**src/rtl/disp_bcd_formatter.sv**
```systemverilog
// Display-word formatter for the four-digit seven-segment driver.
// Each sample is shown either as raw hex or as 4-digit packed BCD (sequential double-dabble).
module disp_bcd_formatter #(
    parameter int SAMPLE_DIV = 100000,
    parameter bit AUTO_EN    = 1'b1
) (
    input  logic        clk,
    input  logic        rst,
    input  logic [15:0] value_in,
    input  logic        mode,
    input  logic        start,
    output logic        busy,
    output logic        done,
    output logic        overflow,
    output logic [15:0] display_data
);

    localparam int CW = $clog2(SAMPLE_DIV);
    localparam logic [CW-1:0] CNT_LAST = CW'(SAMPLE_DIV - 1);

    localparam logic [1:0] S_IDLE  = 2'd0;
    localparam logic [1:0] S_SHIFT = 2'd1;
    localparam logic [1:0] S_DONE  = 2'd2;

    logic [1:0]    state_q, state_d;
    logic [CW-1:0] cnt_q, cnt_d;
    logic [15:0]   bin_q, bin_d;
    logic [15:0]   bcd_q, bcd_d;
    logic [3:0]    iter_q, iter_d;
    logic [15:0]   display_q, display_d;
    logic          overflow_q, overflow_d;

    logic          tick;
    logic          trigger;
    logic [15:0]   bcd_adj;
    logic [31:0]   shifted;

    function automatic logic [3:0] dabble(input logic [3:0] n);
        return (n >= 4'd5) ? n + 4'd3 : n;
    endfunction

    always_comb begin
        cnt_d   = (cnt_q == CNT_LAST) ? '0 : cnt_q + CW'(1);
        tick    = AUTO_EN && (cnt_q == CNT_LAST);
        trigger = start | tick;

        bcd_adj = {dabble(bcd_q[15:12]), dabble(bcd_q[11:8]),
                   dabble(bcd_q[7:4]),   dabble(bcd_q[3:0])};
        shifted = {bcd_adj, bin_q} << 1;

        state_d    = state_q;
        bin_d      = bin_q;
        bcd_d      = bcd_q;
        iter_d     = iter_q;
        display_d  = display_q;
        overflow_d = overflow_q;

        case (state_q)
            S_IDLE: begin
                // Operands are captured here; later input changes cannot affect this update.
                if (trigger) begin
                    if (!mode) begin
                        display_d  = value_in;
                        overflow_d = 1'b0;
                        state_d    = S_DONE;
                    end else if (value_in > 16'd9999) begin
                        display_d  = 16'hEEEE;
                        overflow_d = 1'b1;
                        state_d    = S_DONE;
                    end else begin
                        bin_d   = value_in;
                        bcd_d   = '0;
                        iter_d  = '0;
                        state_d = S_SHIFT;
                    end
                end
            end
            S_SHIFT: begin
                bcd_d  = shifted[31:16];
                bin_d  = shifted[15:0];
                iter_d = iter_q + 4'd1;
                if (iter_q == 4'd15) begin
                    display_d  = shifted[31:16];
                    overflow_d = 1'b0;
                    state_d    = S_DONE;
                end
            end
            S_DONE: begin
                state_d = S_IDLE;
            end
            default: begin
                state_d = S_IDLE;
            end
        endcase
    end

    always_ff @(posedge clk or posedge rst) begin
        if (rst) begin
            state_q    <= S_IDLE;
            cnt_q      <= '0;
            bin_q      <= '0;
            bcd_q      <= '0;
            iter_q     <= '0;
            display_q  <= '0;
            overflow_q <= 1'b0;
        end else begin
            state_q    <= state_d;
            cnt_q      <= cnt_d;
            bin_q      <= bin_d;
            bcd_q      <= bcd_d;
            iter_q     <= iter_d;
            display_q  <= display_d;
            overflow_q <= overflow_d;
        end
    end

    assign busy         = (state_q == S_SHIFT);
    assign done         = (state_q == S_DONE);
    assign overflow     = overflow_q;
    assign display_data = display_q;

endmodule

```
**config.mk**
```make
export PLATFORM = ihp-sg13g2
export DESIGN_NAME = disp_bcd_formatter
export DESIGN_NICKNAME = d
export VERILOG_FILES = /design/src/rtl/disp_bcd_formatter.sv
export SDC_FILE = /design/constraint.sdc
export NUM_CORES = 1
export LEC_CHECK = 0
export BUFFER_PORTS_ARGS = -buffer_cell sg13g2_buf_2
export CAP_MARGIN = 20
export CORE_MARGIN = 20
export CORE_UTILIZATION = 53
export CTS_CLUSTER_DIAMETER = 80
export DETAILED_ROUTE_END_ITERATION = 8
export HOLD_SLACK_MARGIN = 0.08
export PLACE_DENSITY = 0.78
export SLEW_MARGIN = 30
export SYNTH_ARGS = -nofsm -noshare
export SYNTH_HDL_FRONTEND = slang
export SYNTH_SLANG_ARGS = --single-unit
```
**constraint.sdc**
```tcl
create_clock -name clk -period 1.5 [get_ports clk]
set_input_delay 0.15 -clock clk [delete_from_list [all_inputs] [get_ports clk]]
set_output_delay 0.15 -clock clk [all_outputs]
set_load 0.1 [all_outputs]
```
Word-level counts from Yosys, hierarchy flattened
Index checks and enable logic that the tools add are counted.

operators by class
  $lt $le $gt $ge = 5
  reduce and logical (&&, ||, !) cells = 5
  add/subtract/negate cells = 6
  bitwise gates (word level) = 1
  mux-type cells = 32
  equality and inequality tests = 9

operator list
  cell                                                                                count
  16-bit two-way mux                                                                  10
  16-bit case mux with 2 select lines                                                 3
  4-bit two-way mux                                                                   6
  17-bit by 1-bit adder with 17-bit output (second input constant)                    1
  17-bit == test (second input constant)                                              1
  17-bit two-way mux                                                                  1
  4-bit by 3-bit >= comparator with 1-bit output (second input constant)              4
  16-bit by 14-bit greater-than comparator with 1-bit output (second input constant)  1
  4-bit by 2-bit adder with 4-bit output (second input constant)                      3
  2-bit two-way mux                                                                   4
  4-bit case mux with 2 select lines                                                  1
  4-bit AND reduction                                                                 2
  2-bit != test (second input constant)                                               3
  4-bit by 1-bit adder with 4-bit output (second input constant)                      1
  4-bit == test (second input constant)                                               1
  1-bit two-way mux                                                                   4
  2-bit case mux with 2 select lines                                                  1
  3-bit by 2-bit adder with 3-bit output (second input constant)                      1
  3-bit two-way mux                                                                   1
  3-bit != test (second input constant)                                               1
  2-bit by 1-bit == test with 1-bit output (second input constant)                    1
  2-bit == test (second input constant)                                               1
  2-bit zero test                                                                     1
  2-bit by 1-bit != test with 1-bit output (second input constant)                    1
  other kinds (4)                                                                     4

storage, ports and cells
  word-level logic and storage cells = 65
  output and inout bits = 19
  input bits = 20
  register bits after elaboration = 72

Logic depth before layout (Yosys ltp)
Gate-level depths: netlist of run 1.

  word-level depth = 5
  depth in mapped cells = 9
  mapped depth without buffers = 7

Worst setup path before layout of run 1
OpenSTA, ideal clock, no wires.

  path kind = reg-to-reg
  from = register cnt_q[1]
  to = register bcd_q[12]
  setup slack = 0.161 ns
  data required time = 1.381 ns
  cell stages (with the launch flop) = 9
  library setup time = 0.119 ns
  period minus slack after synthesis = 1.339 ns
  data arrival time = 1.220 ns
  buffers on the path = 2
  cell sequence = dfrbpq_1 -> nand4_1 -> nor2_2 -> and3_1 -> buf_8 -> o21ai_1 -> a21o_2 -> buf_8 -> a21o_1

between the ends
  word-level cells in the longest chain between the ends = 4

RTL lines
  what                           RTL line  source
  start: declaration             26        logic [CW-1:0] cnt_q, cnt_d;
  start signal: assignment       108       cnt_q <= cnt_d;
  17-bit == test                 44        tick = AUTO_EN && (cnt_q == CNT_LAST);
  1-bit OR                       45        trigger = start | tick;
  2-bit != test (no line)        --
  4-bit AND reduction (no line)  --
  end signal: assignment         102       bcd_q <= '0;
  end signal: assignment         110       bcd_q <= bcd_d;
  end: declaration               28        logic [15:0] bcd_q, bcd_d;

No other way between the ends.
A chain may end at the register's enable or synchronous reset.

Worst setup path after layout of run 1
  from = input port value_in[6]
  to = register bcd_q[9]

between the ends
  word-level cells in the longest chain between the ends = 3

RTL lines
  what                                                        RTL line  source
  start: declaration                                          9         input logic [15:0] value_in,
  16-bit by 14-bit greater-than comparator with 1-bit output  66        end else if (value_in > 16'd9999) begin
  2-bit != test (no line)                                     --
  4-bit AND reduction (no line)                               --

No other way between the ends.

==> results of run 1 <==
-- cells in the mapped netlist, types with 2 or more instances --
cell / n
sg13g2_a21oi_1: 15
sg13g2_and3_1: 2
sg13g2_dfrbpq_1: 72
sg13g2_xor2_1: 6
sg13g2_nand3_1: 10
sg13g2_and4_1: 2
sg13g2_a21o_1: 18
sg13g2_nand2_1: 14
sg13g2_nor2_1: 41
sg13g2_nor3_1: 9
sg13g2_buf_8: 3
sg13g2_nor4_1: 2
sg13g2_buf_2: 4
sg13g2_a22oi_1: 20
sg13g2_nand2b_1: 4
sg13g2_and2_1: 6
sg13g2_inv_1: 34
sg13g2_or2_1: 5
sg13g2_xnor2_1: 12
sg13g2_buf_1: 6
sg13g2_o21ai_1: 45
sg13g2_nand4_1: 6
sg13g2_mux2_1: 20
-- worst reg2reg max path, delay by kind of cell, from the launching register on --
| family | cells | stage delay, ns |
|---|---|---|
| AO/OA/AOI/OAI | 1 | 0.21 |
| multiplexers | 1 | 0.16 |
| AND/OR/NAND/NOR | 3 | 0.41 |
| flip-flops | 1 | 0.20 |
| buffers and inverters | 2 | 0.26 |
-- per-layer routing --
layer   part of all wire [%]  vias up
Metal1                     -     1521
Metal2                    50     1292
Metal3                    46      107
Metal4                   3.8        4
Metal5                 0.052        -
-- final cells by class --
type	count	area share (%)
Sequential cell	72	46.1
Multi-Input combinational cell	242	33.1
Timing Repair Buffer	98	12.7
Clock buffer	17	5.12
Inverter	34	2.44
Clock inverter	8	0.569
-- registers in the layout (all words and copies together), names as in the netlist --
register	cells
cnt_q	17
bcd_q	16
bin_q	16
display_data	16
iter_q	4
state_q	2
overflow	1
-- stage by stage --
stage | cells | worst slack [ns] | hold slack (ns) | cell area [um2]
after floorplan | 362 | 0.161 | 0.261 | 6410
after global placement | 425 | 0.133 | 0.276 | 6890
after detailed placement | 425 | 0.0580 | 0.276 | 6890
after CTS | 466 | 0.0543 | 0.118 | 7590
after global routing | 471 | 0.0145 | 0.129 | 7650
final | 471 | 0.0834 | 0.131 | 7650
-- power by group through the flow --
stage	logic (mW)	clock network, mW	registers (mW)
after floorplan	0.690	0	3.93
after global placement	1.36	0	3.55
after detailed placement	1.39	0	3.57
after CTS	1.43	1.36	3.55
after global routing	1.56	1.43	3.59
final	1.44	1.34	3.55
-- cell families (layout without fill, tap and decap cells) --
family,count (synthesis),after routing,share of synthesized area [%]
compound gates,101,101,16.1
simple gates,103,103,13.6
xor+xnor,18,18,4.08
mux,20,20,5.67
buf+inv,48,157,5.47
flops,72,72,55.1
-- worst min-delay path by stage --
stage / startpoint / slack [ns] / endpoint
4_1_cts: value_in[14] / 0.12 / display_data[14]$_DFFE_PP0P_
3_3_place_gp: cnt_q[3]$_DFF_PP0_ / 0.28 / cnt_q[3]$_DFF_PP0_
2_1_floorplan: cnt_q[3]$_DFF_PP0_ / 0.26 / cnt_q[3]$_DFF_PP0_
3_5_place_dp: cnt_q[3]$_DFF_PP0_ / 0.28 / cnt_q[3]$_DFF_PP0_
5_1_grt: value_in[15] / 0.13 / display_data[15]$_DFFE_PP0P_
6_report: value_in[15] / 0.13 / display_data[15]$_DFFE_PP0P_
-- repair_timing --
action	in CTS	in global routing
setup endpoints to repair	0	14
setup buffers	0	5
hold buffers	16	0
resized for setup	0	4
endpoints found under the hold margin	16	0
==> impl_summary.txt, run 1 <==
----------------------------------------------------
[Layout]
  Post-layout net count ... 485
  Most common cell after layout, fill and taps aside ... sg13g2_dfrbpq_1
  Combined area of the multi-input logic cells ... 0.00253 mm2
  Number of antenna repair diodes ... 0
  Finished Core Util ... 66.1%
  Commonest non-fill, non-tap cells in the layout ... 72 x sg13g2_dfrbpq_1, 45 x sg13g2_o21ai_1, 41 x sg13g2_inv_1
  FF/Latch Area ... 0.00353 mm2
  Layout area overhead ... 19.5%
  Share of layout cells above drive strength 1 ... 13.8%
  Total of fill cells in the finished design ... 548

[Global route]
  Global route overflow ... 0
  Global-route usage over all layers ... 7.43%
  Number of antenna violations at the first check in global routing ... 0
  Wire length of the first global-routing pass ... 18700 um
  Via count of the first global-routing pass ... 2994
  Global-route Metal3 utilization ... 12.0%
  Metal4 track demand over resource in global routing ... 0%
  Metal2 routing resource usage after global routing ... 18.5%
  Largest net degree at the start of global routing ... 17
  Global routing's busiest layer ... Metal2

[Timing]
  Number of max-fanout violations in the final report ... 1
  Final Hold Vio Count ... 0
  Setup repair after global routing missed its margin ... false
  Count of final max-slew check failures ... 0
  Period utilization ... 94.4%
  Worst-Margin Slew ... 0.235 ns
  Minimum period implied by the final worst setup slack ... 1.42 ns
  Setup-violating endpoint count in the final report ... 0
  Remaining max-slew budget at the tightest pin ... 90.6%
  Setup clock skew after layout ... 0.00491 ns
  Post-Route Setup TNS ... 0 ns
  Top achievable clock speed ... 706 MHz

[Logic synthesis]
  Count of different cell masters after synthesis ... 29
  Area fraction of the dominant cell type after synthesis ... 55.1%
  Synthesized instance count ... 362
  Prevailing post-synth register cell ... sg13g2_dfrbpq_1
  Synth Cell Area ... 0.00640 mm2
  Warnings from Yosys ... 1
  Post-synthesis area per instance ... 17.7 um2
  Number of storage elements in the synthesis netlist ... 72
  Nets in the synthesized netlist ... 382
  Synth top area cells ... sg13g2_dfrbpq_1 55%, sg13g2_o21ai_1 6.4%, sg13g2_mux2_1 5.7%
  Sequential cell area fraction in the yosys report ... 55.1%
  Largest area contributor in the netlist ... sg13g2_dfrbpq_1

[Critical path]
  Slack of the worst reg-to-reg path ... 0.14 ns
  Destination of the worst register-to-register timing path ... display_data[9]$_DFFE_PP0P_
  Slowest library cell on the worst path ... sg13g2_dlygate4sd3_1
  Total buffers and inverters traversed by the critical path ... 3
  Critical Path Stages ... 9
  Endpoint class of the critical path ... register
  Data arrival, critical path ... 1.63 ns
  Path type of the worst setup path ... input port to register
  R2R cell count ... 7
  Category of cells accounting for the largest share of critical-path delay ... buffers and inverters
  Largest fanout on the critical path ... 7
  Critical path destination ... bcd_q[9]$_DFFE_PP0P_
  Stage delay of the slowest cell on the critical path ... 0.36 ns
  Critical path launch point type ... input port
  Cells along the critical path ... dlygate4sd3_1 -> buf_2 -> nor4_1 -> or2_1 -> and2_1 -> o21ai_1 -> a21o_2 -> buf_1 -> a21o_1
  Crit path launch ... value_in[6]
  Beginning of the worst register-to-register path ... cnt_q[9]$_DFF_PP0_
  Critical Path RT ... 1.72 ns

[Routing]
  Drt drc ... 0
  Iteration-0 DRC count of the detailed router ... 185
  Routed wire length on Metal4 ... 445 um
  First-pass DRT Iterations ... 4
  WL Metal2 ... 5780 um
  Wire length after detailed routing ... 11600 um
  Sum of Metal3 wire segment lengths after detailed routing ... 5370 um
  Final routed wire length divided by cell count ... 24.6 um
  Detailed-route via count ... 2924
  Via density per instance ... 6.21
  Post-route antenna net violation count ... 0

[Power and ir drop]
  Pleak ... 299 nW
  Peak VDD IR ... 13.6 mV
  Power spent charging and discharging nets ... 1.70 mW
  Power share of the clock group ... 21.1%
  Sequential power share ... 56.1%
  Sum of internal, switching and leakage power ... 6.33 mW
  Power density over cell area ... 827 mW/mm2
  Switching share of power ... 26.9%
  Comb pwr share ... 22.8%
  Cell internal power dissipation ... 4.63 mW

[Run status]
  Status ... finished, violations left
  Failing checks ... max-fanout violations

[Clock network]
  Number of sinks handled by clock tree synthesis ... 72
  Clock latency reported for the late side of the worst-skew pair ... 0.33 ns
  Clock-pin slew on the worst setup and hold paths ... 0.03 ns
  Master cell of the clock root buffer ... sg13g2_buf_4
  H-tree levels ... 4
  TritonCTS clock tree ... built
  Clock buffers created by TritonCTS ... 17
  Buffers from clock root to sink, at most ... 2

[Place]
  HPWL after detailed placement ... 8880 um
  Buffers on Ports ... 38
  Placer's final routability congestion estimate ... 0.492

[Die]
  Number of top-level pins ... 39
  Effective utilization at floorplan ... 55.3%
  Width of the chip ... 150 um
  Die Area ... 0.0225 mm2
  Core Rows ... 28
  Die height ... 150 um
  Tap cells ... 0
  Core area ... 0.0116 mm2

[Min path]
  Hold Path Stages ... 4
  Type of the most critical hold path ... input port to register

[Job]
  Number of maximum-capacitance violations ... 0

----------------------------------------------------
Power figures use the tool's default switching activity.
==> run 2, diff against run 1 <==
- BUFFER_PORTS_ARGS: -buffer_cell sg13g2_buf_2 -> not set
- CORE_UTILIZATION: 53 -> 56
- DONT_BUFFER_PORTS: not set -> 1
- RECOVER_POWER: not set -> 50
==> impl_summary.txt, run 2 (same netlist as run 1, synthesis figures left out) <==
----------------------------------------------------
[Run status]
  Failing checks ... max-fanout violations
  Status ... finished, violations left

[Critical path]
  Slowest library cell on the worst path ... sg13g2_dlygate4sd3_1
  Path type of the worst setup path ... register to register
  Critical Path RT ... 1.71 ns
  Stage delay of the slowest cell on the critical path ... 0.39 ns
  Largest fanout on the critical path ... 8
  Critical path launch point type ... register
  Cells along the critical path ... nand4_1 -> nor2_2 -> and3_1 -> buf_4 -> nor2_1 -> a22oi_1 -> dlygate4sd3_1
  Total buffers and inverters traversed by the critical path ... 2
  Data arrival, critical path ... 1.63 ns
  Endpoint class of the critical path ... register
  Category of cells accounting for the largest share of critical-path delay ... buffers and inverters

[Layout]
  Commonest non-fill, non-tap cells in the layout ... 72 x sg13g2_dfrbpq_1, 45 x sg13g2_o21ai_1, 43 x sg13g2_buf_1
  Most common cell after layout, fill and taps aside ... sg13g2_dfrbpq_1
  Post-layout net count ... 462
  Top reg by flops ... cnt_q
  Share of layout cells above drive strength 1 ... 6.70%
  Combined area of the multi-input logic cells ... 0.00253 mm2
  Number of antenna repair diodes ... 0
  FF/Latch Area ... 0.00353 mm2
  Layout area overhead ... 16.5%
  Number of flip-flops in the largest register ... 17
  Total of fill cells in the finished design ... 488

[Timing]
  Setup clock skew after layout ... 0.00545 ns
  Minimum period implied by the final worst setup slack ... 1.42 ns
  Final Hold Vio Count ... 0
  Setup-violating endpoint count in the final report ... 0
  Top achievable clock speed ... 704 MHz
  Post-Route Setup TNS ... 0 ns
  Count of final max-slew check failures ... 0
  Remaining max-slew budget at the tightest pin ... 83.1%
  Period utilization ... 94.7%
  Worst-Margin Slew ... 0.425 ns
  Number of max-fanout violations in the final report ... 1

[Clock network]
  Master cell of the clock root buffer ... sg13g2_buf_4
  Clock buffers created by TritonCTS ... 17
  Clock latency reported for the late side of the worst-skew pair ... 0.33 ns
  H-tree levels ... 4
  Number of sinks handled by clock tree synthesis ... 72
  TritonCTS clock tree ... built
  Buffers from clock root to sink, at most ... 2
  Clock-pin slew on the worst setup and hold paths ... 0.03 ns

[Global route]
  Via count of the first global-routing pass ... 2937
  Largest net degree at the start of global routing ... 17
  Wire length of the first global-routing pass ... 19100 um
  Number of antenna violations at the first check in global routing ... 0
  Global-route usage over all layers ... 7.84%
  Global route overflow ... 0

[Place]
  Placer's final routability congestion estimate ... 0.532
  Buffers on Ports ... 0
  HPWL after detailed placement ... 8750 um

[Routing]
  Final routed wire length divided by cell count ... 26.6 um
  Iteration-0 DRC count of the detailed router ... 262
  Drt drc ... 0
  Sum of Metal3 wire segment lengths after detailed routing ... 5350 um
  Wire length after detailed routing ... 11900 um
  Detailed-route via count ... 2858
  First-pass DRT Iterations ... 5
  WL Metal2 ... 5960 um
  Top routing layer in use ... Metal4
  Routed wire length on Metal4 ... 604 um
  Post-route antenna net violation count ... 0
  Via density per instance ... 6.38

[Die]
  Width of the chip ... 147 um
  Core area ... 0.0109 mm2
  Number of top-level pins ... 39
  Die height ... 147 um
  Effective utilization at floorplan ... 58.9%
  Core Rows ... 27
  Tap cells ... 0
  Die Area ... 0.0216 mm2

[Power and ir drop]
  Peak VDD IR ... 8.70 mV
  Sum of internal, switching and leakage power ... 6.27 mW
  Power density over cell area ... 840 mW/mm2
  Pleak ... 266 nW

[Job]
  Number of maximum-capacitance violations ... 0

[Min path]
  Type of the most critical hold path ... input port to register

----------------------------------------------------
==> run 2: changes by cell type in the layout (fill, tap and decap cells not counted) <==
cell                  delta
sg13g2_buf_1             +4
sg13g2_buf_2            -32
sg13g2_buf_8             -1
sg13g2_dlygate4sd3_1     +6
sg13g2_inv_1             +1
sg13g2_inv_2             -1
sg13g2_nor2_1            +1
sg13g2_nor2_2            -1
==> run 2: worst paths after layout <==
path	start	to	slack, ns	depth (start not counted)
worst min register to register	bin_q[14]$_DFFE_PP0P_	bin_q[15]$_DFFE_PP0P_	0.30	2
worst max-delay path	cnt_q[0]$_DFF_PP0_	state_q[0]$_DFFE_PP0P_	0.08	7
worst max register to register	cnt_q[0]$_DFF_PP0_	state_q[0]$_DFFE_PP0P_	0.08	7
min in group asynchronous	rst	bin_q[8]$_DFFE_PP0P_	0.46	2
worst min-delay path	mode	display_data[7]$_DFFE_PP0P_	0.08	3
max in group asynchronous	rst	bin_q[3]$_DFFE_PP0P_	0.50	4
==> run 2: layout make-up <==
class                      instances  share of cell area (%)
timing repair buffer              75                    10.6
clock buffer                      17                    5.25
inverter                          34                    2.48
multi-input combinational        242                    33.9
clock inverter                     8                   0.584
sequential                        72                    47.3
==> run 2: tightest hold or removal path: cells and delay by family <==
| kind | cells | cell delay [ns] |
|---|---|---|
| muxes | 1 | 0.09 |
| and+or+nand+nor | 1 | 0.05 |
| AOI/OAI and AO/OA | 1 | 0.06 |
==> run 2: per-layer routing <==
layer,up-vias,global-route usage [%]
Metal3,97,12.1
Metal1,1473,-
Metal5,-,0
Metal2,1288,20.1
Metal4,0,0.129
==> run 2: stage by stage <==
step / hold slack (ns) / worst slack (ns) / util (%) / instances / instance area (um2)
6_report: 0.0835 / 0.0799 / 68.6 / 448 / 7460
5_1_grt: 0.0801 / -0.0234 / 68.6 / 448 / 7460
4_1_cts: 0.0831 / 0.0322 / 68.2 / 445 / 7420
3_5_place_dp: 0.287 / 0.0430 / 61.0 / 399 / 6640
3_3_place_gp: 0.272 / 0.0872 / 61.0 / 399 / 6640
2_1_floorplan: 0.261 / 0.161 / - / 362 / 6410
==> run 2: where the power goes <==
part	total [mW]	switching, mW	internal, mW
Clock	1.33	0.512	0.818
Sequential	3.55	0.254	3.29
Combinational	1.39	0.919	0.468
Total	6.27	1.68	4.58
==> run 2: timing repair <==
action	in CTS	in global routing
gates resized for setup	0	6
endpoints found under the setup margin	0	18
endpoints found under the hold margin	34	1
hold buffers	21	1
setup buffers	0	1
==> run 3, diff against run 2 <==
- ABC_AREA: not set -> 1
- CORE_UTILIZATION: 56 -> 55
- PLACE_DENSITY: 0.78 -> 0.77
==> impl_summary.txt, run 3 <==
----------------------------------------------------
[Run status]
  Status ... finished, violations left
  Failing checks ... max-fanout violations

[Place]
  Placer's final routability congestion estimate ... 0.512
  Buffers on Ports ... 0
  HPWL after detailed placement ... 8390 um

[Critical path]
  Largest fanout on the critical path ... 4
  Endpoint class of the critical path ... register
  Path type of the worst setup path ... register to register
  Data arrival, critical path ... 1.66 ns
  Cells along the critical path ... nand2_2 -> nor3_2 -> nand4_1 -> nor3_2 -> nand4_1 -> nor3_2 -> nand2_2 -> nand2b_2 -> nor2b_2
  CP dominant cell by count ... sg13g2_nor3_2
  R2R cell count ... 9
  Slowest library cell on the worst path ... sg13g2_dfrbpq_2
  Critical path launch point type ... register
  Destination of the worst register-to-register timing path ... cnt_q[16]$_DFF_PP0_
  Beginning of the worst register-to-register path ... cnt_q[1]$_DFF_PP0_
  Stage delay of the slowest cell on the critical path ... 0.20 ns
  Total buffers and inverters traversed by the critical path ... 0
  Slack of the worst reg-to-reg path ... 0.06 ns
  Critical Path RT ... 1.71 ns
  Category of cells accounting for the largest share of critical-path delay ... simple AND/OR/NAND/NOR gates

[Routing]
  Drt drc ... 0
  Iteration-0 DRC count of the detailed router ... 173
  First-pass DRT Iterations ... 4
  Post-route antenna net violation count ... 0
  Final routed wire length divided by cell count ... 23.7 um
  Wire length after detailed routing ... 11500 um
  Via density per instance ... 6.09
  Detailed-route via count ... 2960

[Clock network]
  Number of sinks handled by clock tree synthesis ... 72
  Master cell of the clock root buffer ... sg13g2_buf_4
  Clock-pin slew on the worst setup and hold paths ... 0.03 ns
  Clock latency reported for the late side of the worst-skew pair ... 0.33 ns
  Clock buffers created by TritonCTS ... 17
  TritonCTS clock tree ... built
  Buffers from clock root to sink, at most ... 2
  H-tree levels ... 4

[Die]
  Die height ... 145 um
  Effective utilization at floorplan ... 57.0%
  Core area ... 0.0107 mm2
  Core Rows ... 27
  Tap cells ... 0
  Number of top-level pins ... 39
  Width of the chip ... 145 um
  Die Area ... 0.0212 mm2

[Power and ir drop]
  Pleak ... 257 nW
  Sum of internal, switching and leakage power ... 7.62 mW
  Peak VDD IR ... 13.0 mV
  Power density over cell area ... 1020 mW/mm2

[Global route]
  Largest net degree at the start of global routing ... 17
  Global route overflow ... 0
  Number of antenna violations at the first check in global routing ... 0
  Wire length of the first global-routing pass ... 18100 um
  Via count of the first global-routing pass ... 2901
  Global-route usage over all layers ... 7.54%

[Timing]
  Remaining max-slew budget at the tightest pin ... 83.0%
  Number of max-fanout violations in the final report ... 1
  Final Hold Vio Count ... 0
  Minimum period implied by the final worst setup slack ... 1.44 ns
  Setup clock skew after layout ... 0.00414 ns
  Setup-violating endpoint count in the final report ... 0
  Count of final max-slew check failures ... 0
  Period utilization ... 96.2%
  Top achievable clock speed ... 693 MHz
  Setup repair after global routing missed its margin ... true
  Worst hold-check slack ... 0.216 ns
  Worst-Margin Slew ... 0.427 ns

[Layout]
  Number of antenna repair diodes ... 0
  Layout area overhead ... 21.7%
  Number of flip-flops in the largest register ... 17
  Commonest non-fill, non-tap cells in the layout ... 73 x sg13g2_nand2_1, 67 x sg13g2_dfrbpq_1, 63 x sg13g2_buf_1
  Most common cell after layout, fill and taps aside ... sg13g2_nand2_1
  Post-layout net count ... 500
  Total of fill cells in the finished design ... 489
  Share of layout cells above drive strength 1 ... 10.3%
  Top reg by flops ... cnt_q

[Logic synthesis]
  Sequential cell area fraction in the yosys report ... 57.7%
  Area fraction of the dominant cell type after synthesis ... 57.7%
  Count leader, synth ... sg13g2_nand2_1
  Number of storage elements in the synthesis netlist ... 72
  Synth top area cells ... sg13g2_dfrbpq_1 58%, sg13g2_nand2_1 8.9%, sg13g2_o21ai_1 4.6%
  Count of different cell masters after synthesis ... 26
  Warnings from Yosys ... 1
  Largest area contributor in the netlist ... sg13g2_dfrbpq_1
  Nets in the synthesized netlist ... 399
  Prevailing post-synth register cell ... sg13g2_dfrbpq_1
  Most frequent cells after synthesis ... 75 x sg13g2_nand2_1, 72 x sg13g2_dfrbpq_1, 49 x sg13g2_inv_1
  Synthesized instance count ... 379
  Synth Cell Area ... 0.00612 mm2
  Post-synthesis area per instance ... 16.1 um2

[Min path]
  Endpoint of the worst hold path ... display_data[3]$_DFFE_PP0P_
  Start point of the worst hold path ... mode
  Type of the most critical hold path ... input port to register
  Hold Path Stages ... 5

[Job]
  Number of maximum-capacitance violations ... 0

----------------------------------------------------
[run 3: changes by cell type after synthesis, sizes merged, moves of 7 or more]
cell / delta
nor2b: +10
inv: +15
nor2: -15
nand2: +63
o21ai: -14
a21o: -16
nand2b: +7
mux2: -16
xnor2: -8
[run 3: cell type report]
class / instances / area, um2 / share of cell area (%)
Timing Repair Buffer: 95 / 934 / 12.6
Clock buffer: 17 / 392 / 5.26
Sequential cell: 72 / 3540 / 47.5
Inverter: 49 / 270 / 3.63
Multi-Input combinational cell: 245 / 2270 / 30.5
Clock inverter: 8 / 43.5 / 0.585
[run 3: worst max path at each step]
| stage | from | end | slack (ns) | depth (start not counted) |
|---|---|---|---|---|
| floorplan | cnt_q[0]$_DFF_PP0_ | cnt_q[16]$_DFF_PP0_ | 0.11 | 9 |
| global placement | cnt_q[14]$_DFF_PP0_ | display_data[8]$_DFFE_PP0P_ | 0.13 | 11 |
| detailed placement | cnt_q[11]$_DFF_PP0_ | display_data[1]$_DFFE_PP0P_ | 0.06 | 11 |
| CTS | cnt_q[11]$_DFF_PP0_ | display_data[4]$_DFFE_PP0P_ | 0.009 | 11 |
| global route | cnt_q[14]$_DFF_PP0_ | display_data[4]$_DFFE_PP0P_ | -0.03 | 11 |
| finish | cnt_q[1]$_DFF_PP0_ | cnt_q[16]$_DFF_PP0_ | 0.06 | 9 |
[run 3: logic make-up (layout without fill, tap and decap cells)]
family	count (synthesis)	in the layout	share of synthesized area (%)
AOI/OAI and AO/OA	77	77	12.3
DFF	72	72	57.7
buffers and inverters	62	169	5.96
and+or+nand+nor	158	158	21.5
muxes	4	4	1.19
xor gates and xnor gates	6	6	1.42
[run 3: tightest hold or removal path: cells and delay by family]
family          cells  cell delay [ns]
simple gates        2             0.19
compound gates      1             0.05
buf+inv             2             0.12
[run 3: metal layers]
metal	wire length (um)	vias to the layer above	global-route usage, %
Metal4	708	4	0.348
Metal5	72	-	0
Metal1	-	1515	-
Metal3	4590	78	10.7
Metal2	6150	1363	20.4
[run 3: power breakdown]
part / switching, mW / internal, mW
Combinational: 1.70 / 0.781
Sequential: 0.271 / 3.53
Clock: 0.526 / 0.819
Total: 2.50 / 5.13
[run 3: repair_timing]
action | CTS | global route
endpoints found under the setup margin | 1 | 38
hold buffers | 20 | 0
gates resized for setup | 1 | 20
endpoints found under the hold margin | 30 | 0
pin swaps | 1 | 12
setup buffers | 0 | 15
[run 3: per-stage QoR]
step,setup TNS (ns),instance area [um2],utilization (%),cells,setup slack [ns]
after floorplan,0,6120,-,379,0.108
after global routing,-0.0969,7440,69.4,486,-0.0268
after detailed placement,0,6500,60.6,427,0.0622
final,0,7440,69.4,486,0.0566
after global placement,0,6500,60.6,427,0.129
after CTS,0,7260,67.7,472,0.00866
